$ cat src/rtl/spi_xfer_arbiter.sv
// spi_xfer_arbiter: round-robin sharing of one spi_master among NREQ requesters.
// Define SPI_ARB_TIMEOUT_EN to abort a transfer after TO_CYC cycles without TXC.
module spi_xfer_arbiter #(
  parameter int data    = 8,
  parameter int address = 3,
  parameter int NREQ    = 2,
  parameter int TO_CYC  = 255
) (
  input  logic                      PCLK,
  input  logic                      PRESETn,
  input  logic [NREQ-1:0]           req,
  input  logic [NREQ-1:0]           req_wr,
  input  logic [NREQ*address-1:0]   req_addr,
  input  logic [NREQ*data-1:0]      req_wdata,
  output logic [NREQ-1:0]           gnt,
  output logic [NREQ-1:0]           done,
  output logic [data-1:0]           rdata,
  output logic                      err,
  output logic                      busy,
  output logic                      spe,
  output logic                      m_wr_rdbar,
  output logic [address-1:0]        m_addr,
  output logic [data-1:0]           m_wdata,
  input  logic [data-1:0]           m_rdata,
  input  logic                      TXC
);
  localparam int IW = $clog2(NREQ);
  typedef enum logic [1:0] {IDLE, GRANT, XFER, DONE} state_t;
  state_t          r_state;
  logic [IW-1:0]   r_rr, r_win, w_win;
  logic [NREQ-1:0] w_rot;
`ifdef SPI_ARB_TIMEOUT_EN
  localparam int CW = $clog2(TO_CYC + 1) > 8 ? $clog2(TO_CYC + 1) : 8;
  logic [CW-1:0] r_cnt;
`else
  assign err = TO_CYC < 0;
`endif
  assign busy = r_state != IDLE;
  // rotate so bit 0 is the rr pointer; lowest set bit is the winner's offset
  always_comb begin
    w_rot = NREQ'({req, req} >> r_rr);
    w_win = r_rr;
    for (int k = NREQ - 1; k >= 0; k--)
      if (w_rot[k]) w_win = IW'(int'(r_rr) + k >= NREQ ? int'(r_rr) + k - NREQ : int'(r_rr) + k);
  end
  always_ff @(posedge PCLK) begin
    if (!PRESETn) begin
      r_state    <= IDLE;
      r_rr       <= '0;
      r_win      <= '0;
      gnt        <= '0;
      done       <= '0;
      rdata      <= '0;
      spe        <= 1'b0;
      m_wr_rdbar <= 1'b0;
      m_addr     <= '0;
      m_wdata    <= '0;
`ifdef SPI_ARB_TIMEOUT_EN
      err        <= 1'b0;
      r_cnt      <= '0;
`endif
    end else begin
      case (r_state)
        IDLE: if (|req) begin
          r_win   <= w_win;
          gnt     <= NREQ'(1) << w_win;
          r_rr    <= w_win == IW'(NREQ - 1) ? '0 : w_win + 1'b1;
          r_state <= GRANT;
        end
        GRANT: begin
          m_wr_rdbar <= req_wr[r_win];
          m_addr     <= req_addr[r_win*address +: address];
          m_wdata    <= req_wdata[r_win*data +: data];
          spe        <= 1'b1;
          r_state    <= XFER;
`ifdef SPI_ARB_TIMEOUT_EN
          err        <= 1'b0;
          r_cnt      <= '0;
`endif
        end
        XFER: begin
          if (TXC) begin
            rdata   <= m_rdata;
            spe     <= 1'b0;
            done    <= gnt;
            r_state <= DONE;
          end
`ifdef SPI_ARB_TIMEOUT_EN
          else if (r_cnt == CW'(TO_CYC - 1)) begin
            rdata   <= '0;
            err     <= 1'b1;
            spe     <= 1'b0;
            done    <= gnt;
            r_state <= DONE;
          end else r_cnt <= r_cnt + 1'b1;
`endif
        end
        default: begin
          done    <= '0;
          gnt     <= '0;
          r_state <= IDLE;
        end
      endcase
    end
  end
endmodule

$ cat config.mk
export PLATFORM = ihp-sg13g2
export DESIGN_NAME = spi_xfer_arbiter
export DESIGN_NICKNAME = d
export VERILOG_FILES = /design/src/rtl/spi_xfer_arbiter.sv
export SDC_FILE = /design/constraint.sdc
export NUM_CORES = 1
export LEC_CHECK = 0
export BUFFER_PORTS_ARGS = -buffer_cell sg13g2_buf_2
export CELL_PAD_IN_SITES_DETAIL_PLACEMENT = 0
export CELL_PAD_IN_SITES_GLOBAL_PLACEMENT = 1
export CORE_MARGIN = 22
export CORE_UTILIZATION = 30
export DETAILED_ROUTE_END_ITERATION = 8
export GPL_TIMING_DRIVEN = 1
export PLACE_DENSITY_LB_ADDON = 0.15
export SETUP_SLACK_MARGIN = 0.15
export SYNTH_ARGS = -nofsm -noshare
export SYNTH_HDL_FRONTEND = slang
export SYNTH_SLANG_ARGS = --single-unit
export TNS_END_PERCENT = 30
$ cat constraint.sdc
create_clock -name PCLK -period 1.3 [get_ports PCLK]
set_input_delay 0 -clock PCLK [delete_from_list [all_inputs] [get_ports PCLK]]
set_output_delay 0 -clock PCLK [all_outputs]
set_load 0.03 [all_outputs]
==> results.yml, run 1 <==
timing:
  rsz0062_at_grt: "no"
  hold_slack_ps: 41.6
  final-hold-violation-count: 0
  maxSlewViolCount: 0
  tns_ps: 0
  drv_fanout: 0
  finalWorstSetupSlack_ps: 312
  clock.fmax_mhz: 1010
  setup_viol: 0
  min_period_ps: 988
  max-slew-margin-rel_pct: 90.8
  fin_skew_ps: 3.78
  fin_crit_sh_pct: 76.0
  worstMarginPinSlew_ps: 230
global_route:
  grt_pass1_wl_um: 8470
  antenna_found_initial: 0
  grt_max_degree: 9
  track_usage_pct: 4.19
  first_global_vias: 1350
  overflow: 0
synthesis:
  postSynthCellCount: 143
  synth_top_area_share_pct: 53.8
  syn_area_per_cell_um2: 18.5
  synth_largest_area_cell: "dfrbpq_1"
  synth_seq_area_share_pct: 53.8
  synthTopCellsByArea: "dfrbpq_1 (54%), mux2_1 (14%), a21oi_1 (5.8%)"
  ys_ff_latch: 29
  synth_warnings: 1
  synth_area_mm2: 0.00264
  ys.flop_type: "dfrbpq_1"
  synthDistinctLibCells: 24
setup_path:
  startpoint_type: "flop"
  crit_required_ps: 1390
  worst-path-buf-inv: 2
  crit_path_frequent_cell: "buf_1"
  slowest_delay_ps: 210
  r2r_start: "r_state[0]"
  worstSetupStartpoint: "r_state[0]"
  cp-end-kind: "flop"
  worst-setup-path-type: "reg -> reg"
  path_cells: "buf_1, nor2b_2, buf_1, nand2_1, a21oi_1"
  worst_ep_arrival_time_ps: 1080
  critPathMaxFanout: 8
  cp_slowest_cell: "nor2b_2"
  critPathTopFamily: "buffers and inverters"
power:
  comb_power_share_pct: 16.5
  swShare_pct: 19.9
  power.density_mw_per_mm2: 605
  p_seq_share_pct: 61.4
  clkPwrFrac_pct: 22.1
  intPower_w: 0.00173
  ir_drop_mv: 3.59
  p_switching_w: 0.000430
  power.leakage_nw: 318
floorplan:
  die_w_um: 138
  ios: 64
  row_count: 24
  taps: 0
  die_area_mm2: 0.0190
  die_h_um: 138
  start_util_pct: 31.1
  coreArea_mm2: 0.00849
status:
  outcome: "completed"
cts:
  cts_hold_buf: 3
  insertion_delay_ps: 220
  cts_tree: "done"
  cts_buffers: 9
  root_buffer: "buf_4"
  post_cts_resized: 0
  postCtsSetupBuffers: 0
  cts_sinks: 29
  clk_pin_slew_ps: 40
  clockBufferDepth: 2
  htreeDepth: 3
route:
  routed_wl_um: 5490
  via_per_inst: 4.77
  drcViolationCount: 0
  dr.pass1.iters: 4
  drt_iter0_markers: 26
  wl_per_cell_um: 21.9
  vias: 1192
  ant_nets: 0
final_layout:
  layout-drive-gt1-share_pct: 29.2
  fillCellCount: 559
  antenna_cells: 0
  syn_to_final_growth_pct: 35.4
  nNetsFinal: 286
worst_hold_path:
  min_from: "m_rdata[2]"
  hold_path_class: "in -> reg"
placed_design:
  place_ws_ps: 274
  io_buffers: 62
  place.gp.congestion: 0.532
  hpwl_um: 4440
run:
  max_cap_violations: 0
## worst min-delay path: cells and delay by family
kind	cells	cell delay, ps
multiplexers	1	100
AND/OR/NAND/NOR	1	70
buffers and inverters	1	60
## kinds of logic after synthesis
| group | after synthesis | synth area share [%] |
|---|---|---|
| simple gates | 52 | 17.4 |
| flops | 29 | 53.8 |
| compound gates | 24 | 8.65 |
| mux | 20 | 13.7 |
| buf+inv | 15 | 5.36 |
| other cells | 2 | 0.549 |
| xor+xnor | 1 | 0.549 |
## cells in the mapped netlist (3+ instances only)
cell	number
a21oi_1	17
and2_1	8
buf_1	4
dfrbpq_1	29
inv_1	6
mux2_1	20
nand2_1	15
nand2b_1	15
nand3b_1	4
nor2_1	3
o21ai_1	5
## cell usage in the layout, fill, tap and decap left out, types with 9 or more instances in the layout
| cell | instances |
|---|---|
| nand2_1 | 15 |
| a21oi_1 | 17 |
| buf_1 | 10 |
| tiehi | 29 |
| inv_1 | 9 |
| nand2b_1 | 15 |
| mux2_1 | 20 |
| buf_4 | 9 |
| buf_2 | 63 |
| dfrbpq_1 | 29 |
## registers in the layout (all words and copies together), names as in the netlist
register and cells:
spe 1, done 2, m_wdata 8, r_rr 1, r_win 1, gnt 2, m_wr_rdbar 1, m_addr 3
r_state 2, rdata 8
## power by group through the flow
stage                     clock (W)  sequential, W  combinational (W)
after floorplan                   0        0.00138           0.000208
after global placement            0        0.00134           0.000356
after detailed placement          0        0.00134           0.000357
after CTS                  0.000500        0.00133           0.000364
after global routing       0.000535        0.00134           0.000394
final                      0.000478        0.00133           0.000357
## per-stage QoR
step                std cells  area, µm²  total power [W]  utilization (%)
global placement          235       3380          0.00170             39.8
floorplan                 171       2840          0.00159                -
CTS                       250       3580          0.00219             42.1
global route              250       3580          0.00226             42.1
finish                    250       3580          0.00216             42.1
detailed placement        235       3380          0.00170             39.8
## final cells by class
class	instances	area [µm²]	area share [%]
clock inverter	3	16.3	0.457
sequential	29	1420	39.7
inverter	6	32.7	0.913
multi-input combinational	97	1070	29.8
clock buffer	9	131	3.65
tie	30	218	6.09
timing repair buffer	76	693	19.4
## final timing paths
kind	cells after the start	endpoint	slack, ps
max reg2reg	5	m_wdata[6]	310
min	3	rdata[2]	40
max	5	m_wdata[6]	310
min reg2reg	2	m_wdata[7]	300
## metal layers
| layer | vias up | GRT usage, % | routed length [µm] | part of all wire (%) |
|---|---|---|---|---|
| Metal1 | 685 | - | - | - |
| Metal2 | 503 | 10.3 | 2930 | 53 |
| Metal3 | 4 | 6.89 | 2550 | 46 |
| Metal4 | 0 | 0 | 10 | 0.18 |
| Metal5 | - | 0 | 0 | 0 |
Power figures use the tool's default switching activity.
==> run 2, diff against run 1 <==
==> constraint.sdc (replaced) <==
create_clock -name PCLK -period 0.9 [get_ports PCLK]
set_input_delay 0 -clock PCLK [delete_from_list [all_inputs] [get_ports PCLK]]
set_output_delay 0 -clock PCLK [all_outputs]
set_load 0.03 [all_outputs]
==> run 2 against run 1 <==
  * Worst hold slack lost 6.3 ps
  * Sequential cell count stayed put
  * Register-to-register slack got worse by 200 ps
  * Die area unchanged
  * Maximum frequency is 25% higher
  * Power rose by 46%
  * First-iteration DRC count is 77% higher
  * Cell count up 2.4%
  * Cell area increased by 2.1%
  * Utilization is 0.88 points higher
  * Combinational power is 54% higher
==> results.yml, run 2 (synthesized netlist as in run 1, its figures left out) <==
timing:
  min_period_ps: 787
  worstMarginPinSlew_ps: 187
  fin_crit_sh_pct: 87.5
  fin_skew_ps: 2.22
  setup_viol: 0
  clock.fmax_mhz: 1270
  tns_ps: 0
  finalWorstSetupSlack_ps: 113
  max-slew-margin-rel_pct: 92.5
  maxSlewViolCount: 0
  final-hold-violation-count: 0
  rsz0062_at_grt: "yes"
  drv_fanout: 0
final_layout:
  final_cells: 256
  fillCellCount: 561
  layout-drive-gt1-share_pct: 32.8
  fin_area_mm2: 0.00365
  layout_commonest_cell: "buf_2"
  nNetsFinal: 292
  syn_to_final_growth_pct: 38.2
  reg_top3: "m_wdata (8), rdata (8), m_addr (3)"
  final_cell_mix: "buf_2 (68), tiehi (29), dfrbpq_1 (27)"
  antenna_cells: 0
power:
  power.leakage_nw: 314
  ir_drop_mv: 5.62
  power.density_mw_per_mm2: 867
  p_total_w: 0.00317
floorplan:
  die_area_mm2: 0.0190
  die_w_um: 138
  row_count: 24
  start_util_pct: 31.1
  ios: 64
  die_h_um: 138
  coreArea_mm2: 0.00849
  taps: 0
global_route:
  overflow: 0
  grt_max_degree: 9
  grt_pass1_wl_um: 8990
  antenna_found_initial: 0
  first_global_vias: 1385
  track_usage_pct: 4.45
cts:
  cts_sinks: 29
  cts_buffers: 9
  htreeDepth: 3
  insertion_delay_ps: 220
  root_buffer: "buf_4"
  clk_pin_slew_ps: 40
  clockBufferDepth: 2
  cts_tree: "done"
route:
  wl_per_cell_um: 22.6
  dr.pass1.iters: 4
  vias: 1209
  routed_wl_um: 5780
  via_per_inst: 4.72
  drt_iter0_markers: 46
  ant_nets: 0
  drcViolationCount: 0
placed_design:
  place_ws_ps: 82.8
  place.gp.congestion: 0.557
  dpl-instance-area_mm2: 0.00341
  hpwl_um: 4630
  dp_cells: 239
  io_buffers: 62
setup_path:
  startpoint_type: "flop"
  r2r_slack_ps: 110
  crit_required_ps: 1000
  critPathMaxFanout: 7
  cp-end-kind: "flop"
  worst-setup-path-type: "reg -> reg"
  worst_ep_arrival_time_ps: 890
worst_hold_path:
  hold_path_class: "in -> reg"
status:
  outcome: "completed"
run:
  max_cap_violations: 0
[run 2: cell types whose count changed in the layout (fill, tap and decap cells not counted)]
cell	change
a21oi_1	-1
a21oi_2	+1
buf_2	+5
buf_4	+1
dfrbpq_1	-2
dfrbpq_2	+2
inv_1	-1
inv_2	+1
nor2_1	-1
nor2_2	+1
[run 2: report_power, final]
part / switching (W) / internal, W
logic: 0.000280 / 0.000270
registers: 0.0000381 / 0.00188
clock network: 0.000324 / 0.000375
total: 0.000642 / 0.00252
[run 2: per-layer routing]
| metal | global-route usage [%] | vias to the layer above | wire length [µm] |
|---|---|---|---|
| Metal4 | 0 | 0 | 11 |
| Metal2 | 11.3 | 514 | 3190 |
| Metal1 | - | 693 | - |
| Metal5 | 0 | - | 0 |
| Metal3 | 7.06 | 2 | 2580 |
[run 2: metrics by stage]
step	utilization (%)	hold slack, ps
floorplan	-	86.5
global placement	40.2	220
detailed placement	40.2	215
CTS	42.7	27.1
global route	43.0	23.3
finish	43.0	35.3
[run 2: cell type report]
class	instances	area, µm²	share of cell area [%]
inverters	6	34.5	0.944
multi-input cells	97	1070	29.4
repair buffers	82	753	20.6
clock buffers	9	131	3.58
clock inverters	3	16.3	0.447
tie cells	30	218	5.96
flip-flops and latches	29	1420	39.0
[run 2: path summary, 6_finish.rpt]
| path | from | endpoint | depth (start not counted) |
|---|---|---|---|
| max | r_state[0] | rdata[4] | 4 |
| min | m_rdata[2] | rdata[2] | 3 |
| max reg2reg | r_state[0] | rdata[4] | 4 |
| min reg2reg | m_wdata[7] | m_wdata[7] | 2 |
[run 2: timing repair]
| action | 4_1_cts | 5_1_grt |
|---|---|---|
| cloned | 0 | 0 |
| pin swaps | 1 | 4 |
| hold endpoints to repair | 5 | 0 |
| hold buffers | 3 | 0 |
| endpoints found under the setup margin | 27 | 25 |
| resized for setup | 8 | 2 |
| setup buffers | 0 | 2 |
[run 2: critical path, cell delays in order (launching register included)]
cell,delay [ps]
dfrbpq_2,190
nand3b_1,130
buf_4,130
mux2_1,140
and2_1,80
==> run 3, diff against run 2 <==
--- a/config.mk
+++ b/config.mk
@@ -9,7 +9,7 @@
 export CELL_PAD_IN_SITES_DETAIL_PLACEMENT = 0
 export CELL_PAD_IN_SITES_GLOBAL_PLACEMENT = 1
 export CORE_MARGIN = 22
-export CORE_UTILIZATION = 30
+export CORE_UTILIZATION = 35
 export DETAILED_ROUTE_END_ITERATION = 8
 export GPL_TIMING_DRIVEN = 1
 export PLACE_DENSITY_LB_ADDON = 0.15
==> run 3 against run 2 <==
  * Global-route usage up 0.53 points
  * First-iteration DRC count down 22%
  * Sequential share of layout area down 1.8 points
  * Largest cell class unchanged
  * Non-clock buffer count up 6
  * Highest routed layer unchanged
  * Largest power group unchanged
==> results.yml, run 3 (synthesized netlist as in run 1, its figures left out) <==
status:
  outcome: "completed"
placed_design:
  io_buffers: 62
  dpl-instance-area_mm2: 0.00345
  dp_cells: 238
  place.gp.congestion: 0.548
  place_ws_ps: 37.9
  hpwl_um: 4780
worst_hold_path:
  hold_path_class: "in -> reg"
floorplan:
  die_area_mm2: 0.0171
  start_util_pct: 36.8
  die_w_um: 131
  row_count: 22
  taps: 0
  die_h_um: 131
  coreArea_mm2: 0.00719
  ios: 64
final_layout:
  syn_to_final_growth_pct: 44.8
  layout-drive-gt1-share_pct: 34.7
  reg_top3: "m_wdata (8), rdata (8), m_addr (3)"
  final_cells: 262
  final_cell_mix: "buf_2 (66), tiehi (29), dfrbpq_1 (27)"
  antenna_cells: 0
  nNetsFinal: 298
  fin_area_mm2: 0.00382
  layout_commonest_cell: "buf_2"
  fillCellCount: 440
route:
  via_per_inst: 4.81
  routed_wl_um: 5970
  ant_nets: 0
  wl_per_cell_um: 22.8
  vias: 1261
  drcViolationCount: 0
  dr.pass1.iters: 4
  drt_iter0_markers: 36
cts:
  cts_buffers: 9
  root_buffer: "buf_4"
  clk_pin_slew_ps: 40
  clockBufferDepth: 2
  insertion_delay_ps: 220
  cts_tree: "done"
  cts_sinks: 29
  htreeDepth: 3
setup_path:
  cp-end-kind: "flop"
  worstSetupStartpoint: "r_state[1]"
  reg2reg_depth: 4
  startpoint_type: "flop"
  crit_required_ps: 1000
  critPathMaxFanout: 8
  crit_end: "rdata[7]"
  worst_ep_arrival_time_ps: 910
  reg2reg_to: "rdata[7]"
  r2r_slack_ps: 90
  r2r_start: "r_state[1]"
  worst-setup-path-type: "reg -> reg"
timing:
  maxSlewViolCount: 0
  worstMarginPinSlew_ps: 178
  clock.fmax_mhz: 1240
  fin_crit_sh_pct: 89.5
  setup_viol: 0
  final-hold-violation-count: 0
  fin_skew_ps: 3.58
  tns_ps: 0
  rsz0062_at_grt: "yes"
  finalWorstSetupSlack_ps: 94.5
  max-slew-margin-rel_pct: 92.9
  min_period_ps: 805
  drv_fanout: 0
power:
  ir_drop_mv: 11.6
  p_total_w: 0.00325
  power.leakage_nw: 228
  power.density_mw_per_mm2: 851
global_route:
  grt_pass1_wl_um: 9160
  overflow: 0
  grt_max_degree: 9
  antenna_found_initial: 0
  first_global_vias: 1412
  track_usage_pct: 4.98
run:
  max_cap_violations: 0
## run 3: per-stage QoR
step | hold slack, ps | utilization (%)
global route | 23.2 | 53.2
finish | 38.7 | 53.2
floorplan | 86.5 | -
global placement | 215 | 48.0
detailed placement | 213 | 48.0
CTS | 33.7 | 52.4
## run 3: timing repair
item                                    in CTS  in global routing
endpoints found under the setup margin      28                 28
hold buffers                                 5                  0
resized for setup                            9                  7
pin swaps                                    0                  7
setup buffers                                4                  3
cloned                                       0                  0
hold endpoints to repair                     5                  0
## run 3: worst min-delay path by stage
stage / slack, ps / from / endpoint / depth (start not counted)
2_1_floorplan: 90 / PRESETn / rdata[7] / 1
3_3_place_gp: 220 / TXC / r_state[0] / 3
3_5_place_dp: 210 / TXC / r_state[0] / 3
4_1_cts: 30 / m_rdata[3] / rdata[3] / 3
5_1_grt: 20 / m_rdata[4] / rdata[4] / 3
6_report: 40 / m_rdata[3] / rdata[3] / 3
## run 3: final cells by class
cell class              instances  area (µm²)  area share [%]
multi-input cells              97        1080            28.3
flip-flops and latches         29        1420            37.2
tie cells                      30         218            5.69
clock buffers                   9         131            3.42
inverters                       6        34.5           0.901
clock inverters                 3        16.3           0.427
repair buffers                 88         920            24.1
## run 3: critical path, stage by stage (launching register included)
cell and delay (ps):
dfrbpq_2 210, nand3b_1 120, buf_4 130, mux2_1 140
and2_1 90
## run 3: routing by layer
metal	global-route usage [%]	vias to the layer above	part of all wire, %	routed length, µm
Metal1	-	707	-	-
Metal2	12.9	545	58	3440
Metal3	7.70	9	42	2490
Metal4	0	0	0.75	45
Metal5	0	-	0	0
## run 3: power by group
part           internal [W]  switching [W]
Combinational      0.000343       0.000293
Clock              0.000375       0.000323
Sequential          0.00188      0.0000410
